`src/rtl/dec_frac_pkg.sv`:
```
// rtl/dec_frac_pkg.sv - FSM state encoding, DEN constant and width helpers for dec_frac_to_bin
package dec_frac_pkg;

  typedef logic [1:0] state_t;

  localparam state_t ST_IDLE  = 2'd0;
  localparam state_t ST_CONV  = 2'd1;
  localparam state_t ST_ROUND = 2'd2;
  localparam state_t ST_DONE  = 2'd3;

  function automatic int unsigned den_of(input int unsigned ddig);
    int unsigned d;
    d = 1;
    for (int unsigned i = 0; i < ddig; i++) d = d * 10;
    return d;
  endfunction

  function automatic int x_width(input int unsigned ddig);
    return $clog2(den_of(ddig));
  endfunction

  // Remainder holds 2*R before subtraction, so it needs one more value range than x_dec.
  function automatic int r_width(input int unsigned ddig);
    return $clog2(2 * den_of(ddig));
  endfunction

endpackage

```
`src/rtl/dec_frac_to_bin_if.sv`:
```
// rtl/dec_frac_to_bin_if.sv - request/result bundle between a requester and dec_frac_to_bin
interface dec_frac_to_bin_if #(
  parameter int NBITS = 8,
  parameter int DDIG  = 5
);
  import dec_frac_pkg::*;

  localparam int XW = x_width(DDIG);

  logic             start;
  logic [XW-1:0]    x_dec;
  logic             busy;
  logic             done;
  logic [0:NBITS-1] z_bi;
  logic             exact;
  logic             err;

  modport master (output start, x_dec, input busy, done, z_bi, exact, err);
  modport slave  (input start, x_dec, output busy, done, z_bi, exact, err);

endinterface

```
`src/rtl/frac_double_step.sv`:
```
// rtl/frac_double_step.sv - one combinational doubling step of decimal-fraction to binary conversion
module frac_double_step #(
  parameter int DDIG = 5,
  parameter int RW   = dec_frac_pkg::r_width(DDIG)
) (
  input  logic [RW-1:0] i_rem,
  output logic [RW-1:0] o_rem,
  output logic          o_bit
);
  import dec_frac_pkg::*;

  localparam logic [RW-1:0] DEN = RW'(den_of(DDIG));

  logic [RW-1:0] w_r2;

  assign w_r2  = i_rem << 1;
  assign o_bit = (w_r2 >= DEN);
  assign o_rem = o_bit ? (w_r2 - DEN) : w_r2;

endmodule

```
`src/rtl/dec_frac_to_bin.sv`:
```
// rtl/dec_frac_to_bin.sv - serial decimal fraction to binary converter; DEC_FRAC_TO_BIN_ROUND_EN enables round-to-nearest
module dec_frac_to_bin #(
  parameter int NBITS = 8,
  parameter int DDIG  = 5
) (
  input  logic              clk,
  input  logic              rst,
  dec_frac_to_bin_if.slave  bus
);
  import dec_frac_pkg::*;

  localparam int RW = r_width(DDIG);
  localparam int CW = $clog2(NBITS + 2);
`ifdef DEC_FRAC_TO_BIN_ROUND_EN
  localparam int STEPS = NBITS + 1;
`else
  localparam int STEPS = NBITS;
`endif
  localparam logic [CW-1:0]    LAST  = CW'(STEPS - 1);
  localparam logic [RW-1:0]    DEN   = RW'(den_of(DDIG));
  localparam logic [0:NBITS-1] Z_MSB = NBITS'(1) << (NBITS - 1);

  state_t           r_state;
  logic [RW-1:0]    r_rem;
  logic [CW-1:0]    r_cnt;
  logic [0:NBITS-1] r_z;
  logic             r_exact;
  logic             r_err;
`ifdef DEC_FRAC_TO_BIN_ROUND_EN
  logic             r_guard;
`endif

  logic [RW-1:0]    w_x;
  logic [RW-1:0]    w_rem_nxt;
  logic             w_bit;
  logic             w_last;
  logic [0:NBITS-1] w_mask;

  frac_double_step #(.DDIG(DDIG), .RW(RW)) u_step (
    .i_rem (r_rem),
    .o_rem (w_rem_nxt),
    .o_bit (w_bit)
  );

  assign w_x    = RW'(bus.x_dec);
  assign w_last = (r_cnt == LAST);
  // Mask walks off the end on the guard step, so the guard bit is never stored.
  assign w_mask = Z_MSB >> r_cnt;

  always_ff @(posedge clk or posedge rst) begin
    if (rst) begin
      r_state <= ST_IDLE;
      r_rem   <= '0;
      r_cnt   <= '0;
      r_z     <= '0;
      r_exact <= 1'b0;
      r_err   <= 1'b0;
`ifdef DEC_FRAC_TO_BIN_ROUND_EN
      r_guard <= 1'b0;
`endif
    end else begin
      case (r_state)
        ST_IDLE: begin
          if (bus.start) begin
            r_rem   <= w_x;
            r_cnt   <= '0;
            r_z     <= '0;
            r_exact <= 1'b0;
            if (w_x >= DEN) begin
              r_err   <= 1'b1;
              r_state <= ST_DONE;
            end else begin
              r_err   <= 1'b0;
              r_state <= ST_CONV;
            end
          end
        end
        ST_CONV: begin
          r_rem <= w_rem_nxt;
          r_cnt <= r_cnt + CW'(1);
          if (w_bit) r_z <= r_z | w_mask;
          if (w_last) begin
`ifdef DEC_FRAC_TO_BIN_ROUND_EN
            r_guard <= w_bit;
            r_exact <= (w_rem_nxt == '0) && !w_bit;
            r_state <= ST_ROUND;
`else
            r_exact <= (w_rem_nxt == '0);
            r_state <= ST_DONE;
`endif
          end
        end
`ifdef DEC_FRAC_TO_BIN_ROUND_EN
        ST_ROUND: begin
          if (r_guard && !(&r_z)) r_z <= r_z + NBITS'(1);
          r_state <= ST_DONE;
        end
`endif
        ST_DONE: r_state <= ST_IDLE;
        default: r_state <= ST_IDLE;
      endcase
    end
  end

  assign bus.busy  = (r_state == ST_CONV) || (r_state == ST_ROUND);
  assign bus.done  = (r_state == ST_DONE);
  assign bus.z_bi  = r_z;
  assign bus.exact = r_exact;
  assign bus.err   = r_err;

endmodule

```
`src/flat_wrapper.sv`:
```
// flat-port wrapper written by rule: the top's interface ports become plain ports
module dec_frac_to_bin_flat import dec_frac_pkg::*;
#(
  parameter int NBITS = 8,
  parameter int DDIG  = 5
)
  (clk, rst, bus_start, bus_x_dec, bus_busy, bus_done, bus_z_bi, bus_exact, bus_err);
  dec_frac_to_bin_if #(.NBITS(NBITS), .DDIG(DDIG)) bus_i ();
  input  logic clk;
  input  logic rst;
  input wire logic [$bits(bus_i.start)-1:0] bus_start;
  input wire logic [$bits(bus_i.x_dec)-1:0] bus_x_dec;
  output wire logic [$bits(bus_i.busy)-1:0] bus_busy;
  output wire logic [$bits(bus_i.done)-1:0] bus_done;
  output wire logic [$bits(bus_i.z_bi)-1:0] bus_z_bi;
  output wire logic [$bits(bus_i.exact)-1:0] bus_exact;
  output wire logic [$bits(bus_i.err)-1:0] bus_err;
  assign bus_i.start = bus_start;
  assign bus_i.x_dec = bus_x_dec;
  assign bus_busy = bus_i.busy;
  assign bus_done = bus_i.done;
  assign bus_z_bi = bus_i.z_bi;
  assign bus_exact = bus_i.exact;
  assign bus_err = bus_i.err;
  dec_frac_to_bin #(.NBITS(NBITS), .DDIG(DDIG)) u_core (.clk(clk), .rst(rst), .bus(bus_i));
endmodule
```
`config.mk`:
```
export PLATFORM = ihp-sg13g2
export DESIGN_NAME = dec_frac_to_bin_flat
export DESIGN_NICKNAME = d
export VERILOG_FILES = /design/src/rtl/dec_frac_pkg.sv /design/src/rtl/dec_frac_to_bin_if.sv /design/src/rtl/frac_double_step.sv /design/src/rtl/dec_frac_to_bin.sv /design/src/flat_wrapper.sv
export SDC_FILE = /design/constraint.sdc
export NUM_CORES = 1
export LEC_CHECK = 0
export BUFFER_PORTS_ARGS = -buffer_cell sg13g2_buf_4
export CAP_MARGIN = 25
export CORE_ASPECT_RATIO = 0.75
export CORE_MARGIN = 20
export CORE_UTILIZATION = 56
export CTS_BUF_LIST = sg13g2_buf_2
export CTS_CLUSTER_SIZE = 4
export DETAILED_ROUTE_END_ITERATION = 8
export PLACE_DENSITY_LB_ADDON = 0.12
export SLEW_MARGIN = 10
export SYNTH_ARGS = -nofsm -noshare
export SYNTH_HDL_FRONTEND = slang
export SYNTH_SLANG_ARGS = --single-unit
export TNS_END_PERCENT = 1
```
`constraint.sdc`:
```
create_clock -name clk -period 2.19 [get_ports clk]
set_input_delay 0.438 -clock clk [delete_from_list [all_inputs] [get_ports clk]]
set_output_delay 0.438 -clock clk [all_outputs]
set_load 0.02 [all_outputs]
```
# Yosys cells after proc, flatten, opt, wreduce, memory -nomap -nowiden
# Cells that the tools add are included.
# op_classes
div	0
n_reduce_logical	9
muxes	16
n_shift	1
addsub	2
magnitude_cmp	2
n_mul	0
eq_ne	7
n_bitwise	1
# op_table
op	n
$pmux 17 s2	1
$ge 18x17->1 const B	1
$logic_not 18->1	1
$mux 18	1
$sub 18x17->18 const B	1
$ge 17x17->1 const B	1
$mux 17	1
$mux 8	2
$pmux 8 s2	1
$or 8x8->8	1
$pmux 4 s2	1
$shr 8x4->8 const A	1
$mux 2	3
$reduce_and 2->1	3
$reduce_and 3->1	2
$add 4x1->4 const B	1
$eq 2x2->1 const B	2
$eq 4x3->1 const B	1
$mux 4	1
$ne 2x2->1 const B	2
$pmux 2 s2	1
$mux 1	3
$eq 2x1->1 const B	1
$logic_not 2->1	1
4 further kinds	4
# totals
reg_bits	33
mem_count	0
ramBits	0
latch_bits	0
out_inout_bits	12
romBits	0
word_cells	44

# Longest topological paths before layout
# Gate-level depths: netlist of the first run.
# logic_depth
depth_word	5
depth_mapped	7
depth_no_buf	6

# Cells and area by module
# From an unflattened synthesis of the first run, not the netlist that was laid out.
# unflattened
hier_cells	208
hier_area_um2	3648.6
# modules_own_cells
module	area_per_inst_um2	instances	cells_per_inst
dec_frac_to_bin	3028.2	1	143
frac_double_step	620.4	1	65

# Worst setup path before layout of the first run
# Ideal clock, no wire load.
# synth_timing
path_type	input-to-reg
from	input bus_start
to	register u_core.r_state[1]
path_slack_ps	914
t_required_ps	2052
path_buffers	1
arrival_ps	1138
cell_stages	5
setup_time_ps	138
cell_sequence	buf_1 > nand2_1 > nor2_1 > nand4_1 > a221oi_1
# synth_via
elab_chain_cells	2
# synth_lines
element	line_no	text
start, declared	flat_wrapper.sv:11	input wire logic [$bits(bus_i.start)-1:0] bus_start;
$ne 2x2->1 (no line)	-	
$reduce_and 2->1 (no line)	-	
end signal, assigned	dec_frac_to_bin.sv:52	r_state <= ST_IDLE;
end signal, assigned	dec_frac_to_bin.sv:71	r_state <= ST_DONE;
end signal, assigned	dec_frac_to_bin.sv:74	r_state <= ST_CONV;
end, declared	dec_frac_to_bin.sv:23	state_t r_state;
# No other way between the ends.
# A chain may end at the register's enable or synchronous reset.

# Worst setup path after layout of the first run
# layout_timing
from	register u_core.r_state[1]
to	register u_core.r_state[1]
# layout_via
elab_chain_cells	3
elab_cells_between_ends	6
# layout_lines
element	line_no	text
$eq 2x1->1 or $logic_not 2->1 (tied branches)	dec_frac_to_bin.sv:62	case (r_state)
$ne 2x1->1 (no line) or $ne 2x2->1 (tied branches)	-	
$reduce_and 2->1 (no line)	-	
# Several ways; a longest one is shown, not always the timed one.

==> results of run 1 <==
[critical path, delay by kind of cell, from the launching register on]
| family | cells | cell delay (ns) |
|---|---|---|
| DFF | 1 | 0.25 |
| AOI/OAI and AO/OA | 1 | 0.17 |
| and+or+nand+nor | 3 | 0.73 |
| buffers and inverters | 2 | 0.24 |
[placed cells by master (no fill, tap or decap), types with 3 or more instances in the layout]
master / netlist / layout
dfrbpq_1: 33 / 33
buf_4: 0 / 31
o21ai_1: 26 / 26
nor2_1: 25 / 25
a21oi_1: 22 / 22
inv_1: 14 / 21
nand2_1: 17 / 17
buf_1: 6 / 13
a22oi_1: 12 / 12
buf_2: 4 / 12
nor3_1: 9 / 9
mux2_1: 6 / 6
nor2b_1: 5 / 5
nand2b_1: 5 / 5
or3_1: 5 / 5
nand4_1: 5 / 5
a21o_1: 4 / 4
xnor2_1: 4 / 4
nand3_1: 4 / 4
and3_1: 4 / 4
a221oi_1: 4 / 4
or2_1: 4 / 4
nor4_1: 3 / 3
[cell usage after synthesis]
| library cell | instances |
|---|---|
| dfrbpq_1 | 33 |
| o21ai_1 | 26 |
| nor2_1 | 25 |
| a21oi_1 | 22 |
| nand2_1 | 17 |
| inv_1 | 14 |
| a22oi_1 | 12 |
| nor3_1 | 9 |
| buf_1 | 6 |
| mux2_1 | 6 |
| nand2b_1 | 5 |
| nand4_1 | 5 |
| nor2b_1 | 5 |
| or3_1 | 5 |
| a21o_1 | 4 |
| a221oi_1 | 4 |
| and3_1 | 4 |
| buf_2 | 4 |
| nand3_1 | 4 |
| or2_1 | 4 |
| xnor2_1 | 4 |
| nor4_1 | 3 |
| nand3b_1 | 2 |
| xor2_1 | 2 |
| a21o_2 | 1 |
| a21oi_2 | 1 |
| and2_1 | 1 |
| and4_1 | 1 |
| buf_8 | 1 |
| nor3_2 | 1 |
| or4_1 | 1 |
[metal layers]
layer | GRT usage | vias to the layer above | routed length, um
Metal5 | 0 | - | 0
Metal2 | 0.164 | 866 | 3410
Metal3 | 0.127 | 35 | 3590
Metal1 | - | 953 | -
Metal4 | 0 | 0 | 135
[through the flow]
stage               total power, mW  cell area (sq um)
finish                         2.85               4120
global route                   3.04               4120
CTS                            2.83               4120
detailed placement             2.60               4000
global placement               2.59               4000
floorplan                      2.24               3530
[registers in the layout, indices dropped and copies added, names as in the netlist]
| register | cells |
|---|---|
| u_core.r_state | 2 |
| u_core.bus.exact | 1 |
| u_core.r_rem | 17 |
| u_core.r_cnt | 4 |
| u_core.bus.err | 1 |
| u_core.bus.z_bi | 8 |
[cells by family after synthesis]
logic type,count (synthesis),synth area share
flops,33,0.458
compound gates,70,0.199
xor+xnor,6,0.0247
simple gates,92,0.236
mux,6,0.0309
buf+inv,25,0.0509
[worst max path at each step]
stage	start	to	slack, ns	cells after the start
2_1_floorplan	bus_start	u_core.r_state[1]$_DFFE_PP0P_	0.91	5
3_3_place_gp	bus_start	u_core.r_state[1]$_DFFE_PP0P_	0.67	5
3_5_place_dp	bus_start	u_core.r_state[1]$_DFFE_PP0P_	0.69	5
4_1_cts	u_core.r_state[0]$_DFFE_PP0P_	bus_done	0.70	4
5_1_grt	u_core.r_state[1]$_DFFE_PP0P_	u_core.r_state[1]$_DFFE_PP0P_	0.51	6
6_report	u_core.r_state[1]$_DFFE_PP0P_	u_core.r_state[1]$_DFFE_PP0P_	0.65	6
[power by group through the flow]
stage	sequential, mW	combinational (mW)	clock, mW
after CTS	1.39	1.20	0.240
final	1.40	1.21	0.241
after floorplan	1.38	0.858	0
after detailed placement	1.41	1.19	0
after global placement	1.41	1.18	0
after global routing	1.43	1.35	0.262
[final cells by class]
type / count / area [sq um] / share of cell area
repair buffers: 47 / 572 / 0.139
inverters: 14 / 76.2 / 0.0185
flip-flops and latches: 33 / 1620 / 0.393
clock buffers: 9 / 81.6 / 0.0198
multi-input cells: 174 / 1730 / 0.421
clock inverters: 7 / 38.1 / 0.00926
==> reports/metrics.cfg, run 1 <==
[finish]
fillerInstances=275
drive_above_1_share=0.162
fin_nets=299
diodes=0
layout.cells.non_filler=284
fin_util=0.702
syn_to_final_growth_pct=16.7

[logic_synthesis]
ys_warn_count=1
ys_seq_elements=33
synth_seq_area_share=0.458
synth_area_leaders=dfrbpq_1, o21ai_1, a21oi_1
syn-num-nets=252
syn_area_sq_um=3530
synthCells=232
synth_top_area_frac=0.458
syn_avg_cell_area_sq_um=15.2
synth_largest_area_cell=dfrbpq_1
yosysUniqueCellTypes=31

[timing]
setup_slack_ns=0.647
fmax_ghz=0.648
slew_viol_final=0
setup_viol=0
post-route-period-util=0.705
drv_fanout=0
hold_viol=0
whs_ns=0.293
rsz0062_at_grt=false
fin_skew_ns=0.0107
period_minus_slack_ns=1.54
worstMarginPinSlew_ns=0.396
relSlewSlack=0.842
fin_setup_tns_ns=0

[worst_setup_path]
reg2reg_slack_ns=0.65
critPathCaptureType=flop
timing.rr.start=u_core.r_state[1]$_DFFE_PP0P_
max_stage_delay_ns=0.32
worstPathRequired_ns=2.29
critical_path_arrival_ns=1.64
crit_type=reg2reg
crit_chain=buf_1 > inv_1 > nand2_1 > nor2_1 > nand4_1 > a221oi_1
cp_slowest_cell=nor2_1
rr_endpoint=u_core.r_state[1]$_DFFE_PP0P_
critPathMaxFanout=8
start_kind=flop
r2r.worst_path.cells=6

[place]
pre_cts_slack_ns=0.689
gp_congestion=0.494
dp_cells=268
portBuffers=31
hpwl_um=5630

[power]
ir_drop_v=0.00520
p_leak_nw=135
combPwrFrac=0.425
p_per_area_nw_per_um2=692
swShare=0.358
power.internal_mw=1.83
switching_power_mw=1.02
pwr-share-clk=0.084
power_frac_seq=0.491

[worst_hold_path]
worst_hold_startpoint=u_core.bus.z_bi[3]$_DFFE_PP0P_
hold_end=u_core.bus.z_bi[3]$_DFFE_PP0P_
hold_depth=2
min_path_type=reg2reg

[flow_run]
maxCapViolCount=0

[floorplanning]
die_h_um=109
ios=32
coreArea_sq_um=5860
chipWidth_um=132
taps=0
rows=17
start_util=0.602
die_area_sq_um=14300

[clock_tree]
cts_setup_buffers=0
cts_buffers=9
cts_tree=built
cts_resized=0
clock-sinks=33
path_clk_slew_ns=0.05
clk_latency_ns=0.25
ctsLongestPathBuffers=2
cts_root_buf=buf_2
htree_levels=3
hold_buffers=0

[detailed_routing]
firstDrtPassIters=4
drt_wl_total_um=7140
drtAntennaViolNets=0
drtIter0Drc=126
wl_per_cell_um=25.1
vias_per_cell=6.53
vias=1854
drc=0

[global_routing]
grt_overflow=0
grt_max_degree=9
grt_pass1_wl_um=11800
grt_pass1_vias=1920
antenna_found_initial=0
track_usage=0.0716

[run_status]
status=completed

(Power assumes the default switching activity.)
==> inputs of run 2 (changes only) <==
ABC_AREA = 1   (was unset)
clock period = 1.55 ns   (was 2.19 ns; I/O delays follow)
==> reports/metrics.cfg, run 2 <==
[clock_tree]
clock-sinks=33  ; unchanged
cts_buffers=9  ; unchanged
path_clk_slew_ns=0.07  ; was 0.05 ns
htree_levels=3  ; unchanged
cts_root_buf=buf_2  ; unchanged
clk_latency_ns=0.25  ; about the same
cts_tree=built  ; unchanged
ctsLongestPathBuffers=2  ; unchanged

[worst_setup_path]
critPathCaptureType=flop  ; unchanged
critical_path_arrival_ns=1.61  ; was 1.64 ns
crit_type=reg2reg  ; unchanged
critPathMaxFanout=5  ; was 8
start_kind=flop  ; unchanged
worstPathRequired_ns=1.69  ; was 2.29 ns

[logic_synthesis]
synthCells=233  ; was 232
synthFlopType=dfrbpq_1  ; unchanged
synth_seq_area_share=0.483  ; was 0.458
synth_area_leaders=dfrbpq_1, nand2_1, o21ai_1  ; was dfrbpq_1, o21ai_1, a21oi_1
synth_top_area_frac=0.483  ; was 0.458
syn_avg_cell_area_sq_um=14.4  ; was 15.2 sq um
synth_compound_area_frac=0.156  ; was 0.199
ys_warn_count=1  ; unchanged
yosys.area_share.simple=0.268  ; was 0.236
syn-num-nets=253  ; was 252
ys_seq_elements=33  ; unchanged
synth.area.mux_share=0  ; was 0.0309
syn_area_sq_um=3350  ; was 3530 sq um
synth_largest_area_cell=dfrbpq_1  ; unchanged
yosysUniqueCellTypes=26  ; was 31
synth_comb_area_leader=simple AND/OR/NAND/NOR gates  ; unchanged
synth_xor_area_frac=0.0130  ; was 0.0247
synth_common_cells=dfrbpq_1, inv_1, nand2_1, o21ai_1, nand3_1  ; was dfrbpq_1, o21ai_1, nor2_1, a21oi_1, nand2_1

[finish]
diodes=0  ; unchanged
largest_reg_flops=17  ; unchanged
drive_above_1_share=0.221  ; was 0.162
layout_commonest_cell=inv_1  ; was dfrbpq_1
fin_nets=323  ; was 299
top_register=u_core.r_rem  ; unchanged
syn_to_final_growth_pct=23.6  ; was 16.7%
fillerInstances=286  ; was 275
layout_common_cells=inv_1, buf_1, nand2_1, buf_4, dfrbpq_1  ; was dfrbpq_1, buf_4, o21ai_1, nor2_1, a21oi_1

[timing]
period_minus_slack_ns=1.47  ; was 1.54 ns
setup_slack_ns=0.0835  ; was 0.647 ns
worstMarginPinSlew_ns=0.221  ; was 0.396 ns
hold_viol=0  ; unchanged
post-route-period-util=0.946  ; was 0.705
relSlewSlack=0.912  ; was 0.842
drv_fanout=0  ; unchanged
slew_viol_final=0  ; unchanged
fmax_ghz=0.682  ; was 0.648 GHz
setup_viol=0  ; unchanged
whs_ns=0.224  ; was 0.293 ns
fin_skew_ns=0.0150  ; was 0.0107 ns

[floorplanning]
die_area_sq_um=13800  ; was 14300 sq um
taps=0  ; unchanged
rows=17  ; unchanged
coreArea_sq_um=5710  ; was 5860 sq um
ios=32  ; unchanged
die_h_um=107  ; was 109 um
start_util=0.587  ; was 0.602
chipWidth_um=129  ; was 132 um

[detailed_routing]
drc=0  ; unchanged
firstDrtPassIters=4  ; unchanged
drtAntennaViolNets=0  ; unchanged
vias=1790  ; was 1854
wl_per_cell_um=22.8  ; was 25.1 um
drt_wl_total_um=7010  ; was 7140 um
drtIter0Drc=100  ; was 126
vias_per_cell=5.81  ; was 6.53

[place]
portBuffers=31  ; unchanged
hpwl_um=5430  ; was 5630 um
gp_congestion=0.508  ; was 0.494
pre_cts_slack_ns=0.0607  ; was 0.689 ns

[power]
power_frac_seq=0.473  ; was 0.491
combPwrFrac=0.442  ; was 0.425
switching_power_mw=1.45  ; was 1.02 mW
p_per_area_nw_per_um2=962  ; was 692 nW/um^2
power.internal_mw=2.53  ; was 1.83 mW
ir_drop_v=0.0158  ; was 0.00520 V
pwr-share-clk=0.085  ; was 0.084
p_leak_nw=121  ; was 135 nW
swShare=0.364  ; was 0.358

[worst_hold_path]
min_path_type=in2reg  ; was reg2reg

[run_status]
status=completed  ; unchanged

[global_routing]
grt_overflow=0  ; unchanged
grt_max_degree=9  ; unchanged
grt_pass1_vias=1843  ; was 1920
grt_pass1_wl_um=10900  ; was 11800 um
antenna_found_initial=0  ; unchanged
track_usage=0.0721  ; was 0.0716

[flow_run]
maxCapViolCount=0  ; unchanged

==> run 2: cells by family after synthesis <==
family,after synthesis
XOR/XNOR,3
buffers and inverters,42
AO/OA/AOI/OAI,52
AND/OR/NAND/NOR,103
flip-flops,33
==> run 2: layout make-up <==
class                   count  area [sq um]  area share
clock buffers               9          81.6      0.0197
repair buffers             65           713       0.172
inverters                  36           209      0.0504
clock inverters             7          38.1     0.00920
flip-flops and latches     33          1620       0.391
multi-input cells         158          1480       0.357
==> run 2: final timing paths <==
kind | start | to | slack, ns | cells past startpoint
worst max-delay path | u_core.r_rem[4]$_DFFE_PP0P_ | u_core.bus.exact$_DFFE_PP0P_ | 0.08 | 17
worst min-delay path | bus_x_dec[0] | u_core.r_rem[0]$_DFFE_PP0P_ | 0.22 | 3
worst max register to register | u_core.r_rem[4]$_DFFE_PP0P_ | u_core.bus.exact$_DFFE_PP0P_ | 0.08 | 17
worst min register to register | u_core.bus.z_bi[7]$_DFFE_PP0P_ | u_core.bus.z_bi[7]$_DFFE_PP0P_ | 0.30 | 2
max in group asynchronous | rst | u_core.r_rem[7]$_DFFE_PP0P_ | 0.90 | 3
min in group asynchronous | rst | u_core.r_cnt[3]$_DFFE_PP0P_ | 0.34 | 2
==> run 2: routing by layer <==
metal | wire, um | GRT usage
Metal5 | 0 | 0
Metal4 | 208 | 0.00209
Metal3 | 3270 | 0.120
Metal2 | 3520 | 0.172
==> run 2: worst max-delay path, stage by stage, from the launching register on <==
cell and delay (ns):
dfrbpq_2 0.22, inv_4 0.04, nand2_2 0.05, nand2_2 0.05
nand2_2 0.07, nand2_2 0.06, nand2_2 0.06, nand3_1 0.07
nand2_2 0.13, buf_1 0.11, buf_1 0.07, nand3_1 0.04
nand2_1 0.08, nor2_2 0.07, nand2_1 0.07, nor2_2 0.08
nand2_2 0.05, nand2_2 0.03
==> run 2: power groups by stage <==
stage | Combinational [mW] | Clock [mW] | Sequential [mW]
finish | 1.76 | 0.339 | 1.88
global route | 1.95 | 0.386 | 1.91
CTS | 1.65 | 0.345 | 1.88
detailed placement | 1.63 | 0 | 1.90
global placement | 1.61 | 0 | 1.88
floorplan | 1.08 | 0 | 1.91
==> run 2: stage by stage <==
| stage | util | std cells | setup TNS, ns | cell area [sq um] | total power [mW] |
|---|---|---|---|---|---|
| 2_1_floorplan | - | 233 | 0 | 3350 | 2.98 |
| 5_1_grt | 0.726 | 308 | -0.0406 | 4140 | 4.25 |
| 4_1_cts | 0.707 | 296 | 0 | 4040 | 3.87 |
| 6_report | 0.726 | 308 | 0 | 4140 | 3.98 |
| 3_5_place_dp | 0.686 | 280 | 0 | 3920 | 3.53 |
| 3_3_place_gp | 0.686 | 280 | 0 | 3920 | 3.49 |
==> run 2: what timing repair did <==
item	CTS	global route
resized for setup	0	5
hold buffers	0	0
setup buffers	0	12
setup endpoints to repair	0	6
==> inputs of run 3 (changes only) <==
ABC_AREA = unset   (was 1)
SETUP_SLACK_MARGIN = 0.3   (was unset)
==> reports/metrics.cfg, run 3 (same netlist as run 1, synthesis figures left out) <==
[worst_setup_path]
critPathMaxFanout=7  ; was 5
critPathCaptureType=flop  ; unchanged
start_kind=flop  ; unchanged
critical_path_arrival_ns=1.36  ; was 1.61 ns
cp_slowest_cell=nor2_1  ; was dfrbpq_2
crit_type=reg2reg  ; unchanged
reg2reg_slack_ns=0.30  ; was 0.08 ns
r2r.worst_path.cells=6  ; was 17
worstPathRequired_ns=1.66  ; was 1.69 ns
crit_chain=and2_1 > nor2_1 > a21o_2 > mux2_1 > nand4_1 > o21ai_1  ; was inv_4 > nand2_2 > nand2_2 > nand2_2 > nand2_2 > nand2_2 > nand3_1 > nand2_2 > buf_1 > buf_1 > nand3_1 > nand2_1 > nor2_2 > nand2_1 > nor2_2 > nand2_2 > nand2_2
max_stage_delay_ns=0.25  ; was 0.22 ns

[place]
gp_congestion=0.497  ; was 0.508
hpwl_um=5960  ; was 5430 um
portBuffers=31  ; unchanged
dp_cells=274  ; was 280

[clock_tree]
cts_buffers=9  ; unchanged
hold_buffers=0  ; unchanged
htree_levels=3  ; unchanged
ctsLongestPathBuffers=2  ; unchanged
path_clk_slew_ns=0.06  ; was 0.07 ns
cts_root_buf=buf_2  ; unchanged
clk_latency_ns=0.24  ; was 0.25 ns
clock-sinks=33  ; unchanged
cts_tree=built  ; unchanged

[finish]
diodes=0  ; unchanged
layout_common_cells=buf_4, buf_1, dfrbpq_1, o21ai_1, nor2_1  ; was inv_1, buf_1, nand2_1, buf_4, dfrbpq_1
top_register=u_core.r_rem  ; unchanged
fillerInstances=288  ; was 286
fin_nets=316  ; was 323
multi_input_area_sq_um=1750  ; was 1480 sq um
seq_area_sq_um=1620  ; about the same
layout.cells.non_filler=301  ; was 308
layout_commonest_cell=buf_4  ; was inv_1
largest_reg_flops=17  ; unchanged
syn_to_final_growth_pct=21.3  ; was 23.6%
drive_above_1_share=0.183  ; was 0.221

[flow_run]
maxCapViolCount=0  ; unchanged

[timing]
fin_skew_ns=0.00675  ; was 0.0150 ns
relSlewSlack=0.884  ; was 0.912
fmax_ghz=0.800  ; was 0.682 GHz
fin_setup_tns_ns=0  ; unchanged
rsz0062_at_grt=true
post-route-period-util=0.807  ; was 0.946
setup_viol=0  ; unchanged
slew_viol_final=0  ; unchanged
drv_fanout=0  ; unchanged
hold_viol=0  ; unchanged
worstMarginPinSlew_ns=0.291  ; was 0.221 ns
period_minus_slack_ns=1.25  ; was 1.47 ns

[power]
ir_drop_v=0.00851  ; was 0.0158 V
p_per_area_nw_per_um2=976  ; was 962 nW/um^2
p_leak_nw=123  ; was 121 nW

[worst_hold_path]
hold_depth=3  ; unchanged
min_path_type=in2reg  ; unchanged

[detailed_routing]
metal4WireLength_um=282  ; was 208 um
wl_per_cell_um=25.6  ; was 22.8 um
drtIter0Drc=148  ; was 100
drtAntennaViolNets=0  ; unchanged
drt_wl_total_um=7700  ; was 7010 um
vias_per_cell=6.56  ; was 5.81
vias=1975  ; was 1790
drc=0  ; unchanged
wl_metal2_um=3480  ; was 3520 um
wl_metal3_um=3920  ; was 3270 um
firstDrtPassIters=4  ; unchanged

[floorplanning]
rows=17  ; unchanged
taps=0  ; unchanged
die_h_um=109  ; was 107 um
ios=32  ; unchanged
start_util=0.602  ; was 0.587
die_area_sq_um=14300  ; was 13800 sq um
coreArea_sq_um=5860  ; was 5710 sq um
chipWidth_um=132  ; was 129 um

[global_routing]
grt_pass1_wl_um=12300  ; was 10900 um
antenna_found_initial=0  ; unchanged
track_usage=0.0754  ; was 0.0721
grt_max_degree=9  ; unchanged
grt_overflow=0  ; unchanged
grt_pass1_vias=1967  ; was 1843

[run_status]
status=completed  ; unchanged

==> run 3: per-stage QoR <==
| step | util | hold slack, ns | setup slack, ns | power, mW | cell area, sq um |
|---|---|---|---|---|---|
| after global placement | 0.691 | 0.278 | 0.302 | 3.69 | 4050 |
| after global routing | 0.730 | 0.219 | 0.193 | 4.45 | 4280 |
| after detailed placement | 0.691 | 0.283 | 0.222 | 3.72 | 4050 |
| after floorplan | - | 0.263 | 0.367 | 3.16 | 3530 |
| final | 0.730 | 0.258 | 0.300 | 4.18 | 4280 |
| after CTS | 0.715 | 0.244 | 0.281 | 4.07 | 4190 |
==> run 3: cell type report <==
type	instances	area share
clock buffer	9	0.0191
clock inverter	7	0.00891
inverter	14	0.0178
multi-input combinational	174	0.408
sequential	33	0.380
timing repair buffer	64	0.166
==> run 3: worst max-delay path: cells and delay by family, from the launching register on <==
family / cells / cell delay [ns]
AOI/OAI and AO/OA: 2 / 0.28
DFF: 1 / 0.24
and+or+nand+nor: 3 / 0.49
muxes: 1 / 0.12
==> run 3: path summary, 6_finish.rpt <==
kind                                                  endpoint                            from
max in group asynchronous         u_core.r_rem[13]$_DFFE_PP0P_                             rst
min in group asynchronous        u_core.r_state[0]$_DFFE_PP0P_                             rst
worst min-delay path               u_core.r_rem[0]$_DFFE_PP0P_                    bus_x_dec[0]
worst min register to register  u_core.bus.z_bi[4]$_DFFE_PP0P_  u_core.bus.z_bi[4]$_DFFE_PP0P_
worst max register to register    u_core.bus.exact$_DFFE_PP0P_    u_core.r_rem[15]$_DFFE_PP0P_
worst max-delay path              u_core.bus.exact$_DFFE_PP0P_    u_core.r_rem[15]$_DFFE_PP0P_
==> run 3: timing repair <==
| action | in CTS | in global routing |
|---|---|---|
| pin swaps | 1 | 6 |
| gates resized for setup | 3 | 7 |
| endpoints found under the setup margin | 13 | 22 |
| cloned | 0 | 0 |
| setup buffers | 1 | 10 |
==> run 3: power breakdown <==
part           switching (mW)  internal [mW]
Sequential              0.263           1.72
Clock                   0.204          0.128
Combinational            1.04          0.817
Total                    1.51           2.67
==> run 3: metal layers <==
layer   track usage  share of wire  vias to the layer above
Metal1            -              -                      980
Metal2        0.170           0.45                      935
Metal3        0.135           0.51                       58
Metal4            0          0.037                        2
Metal5            0         0.0031                        -
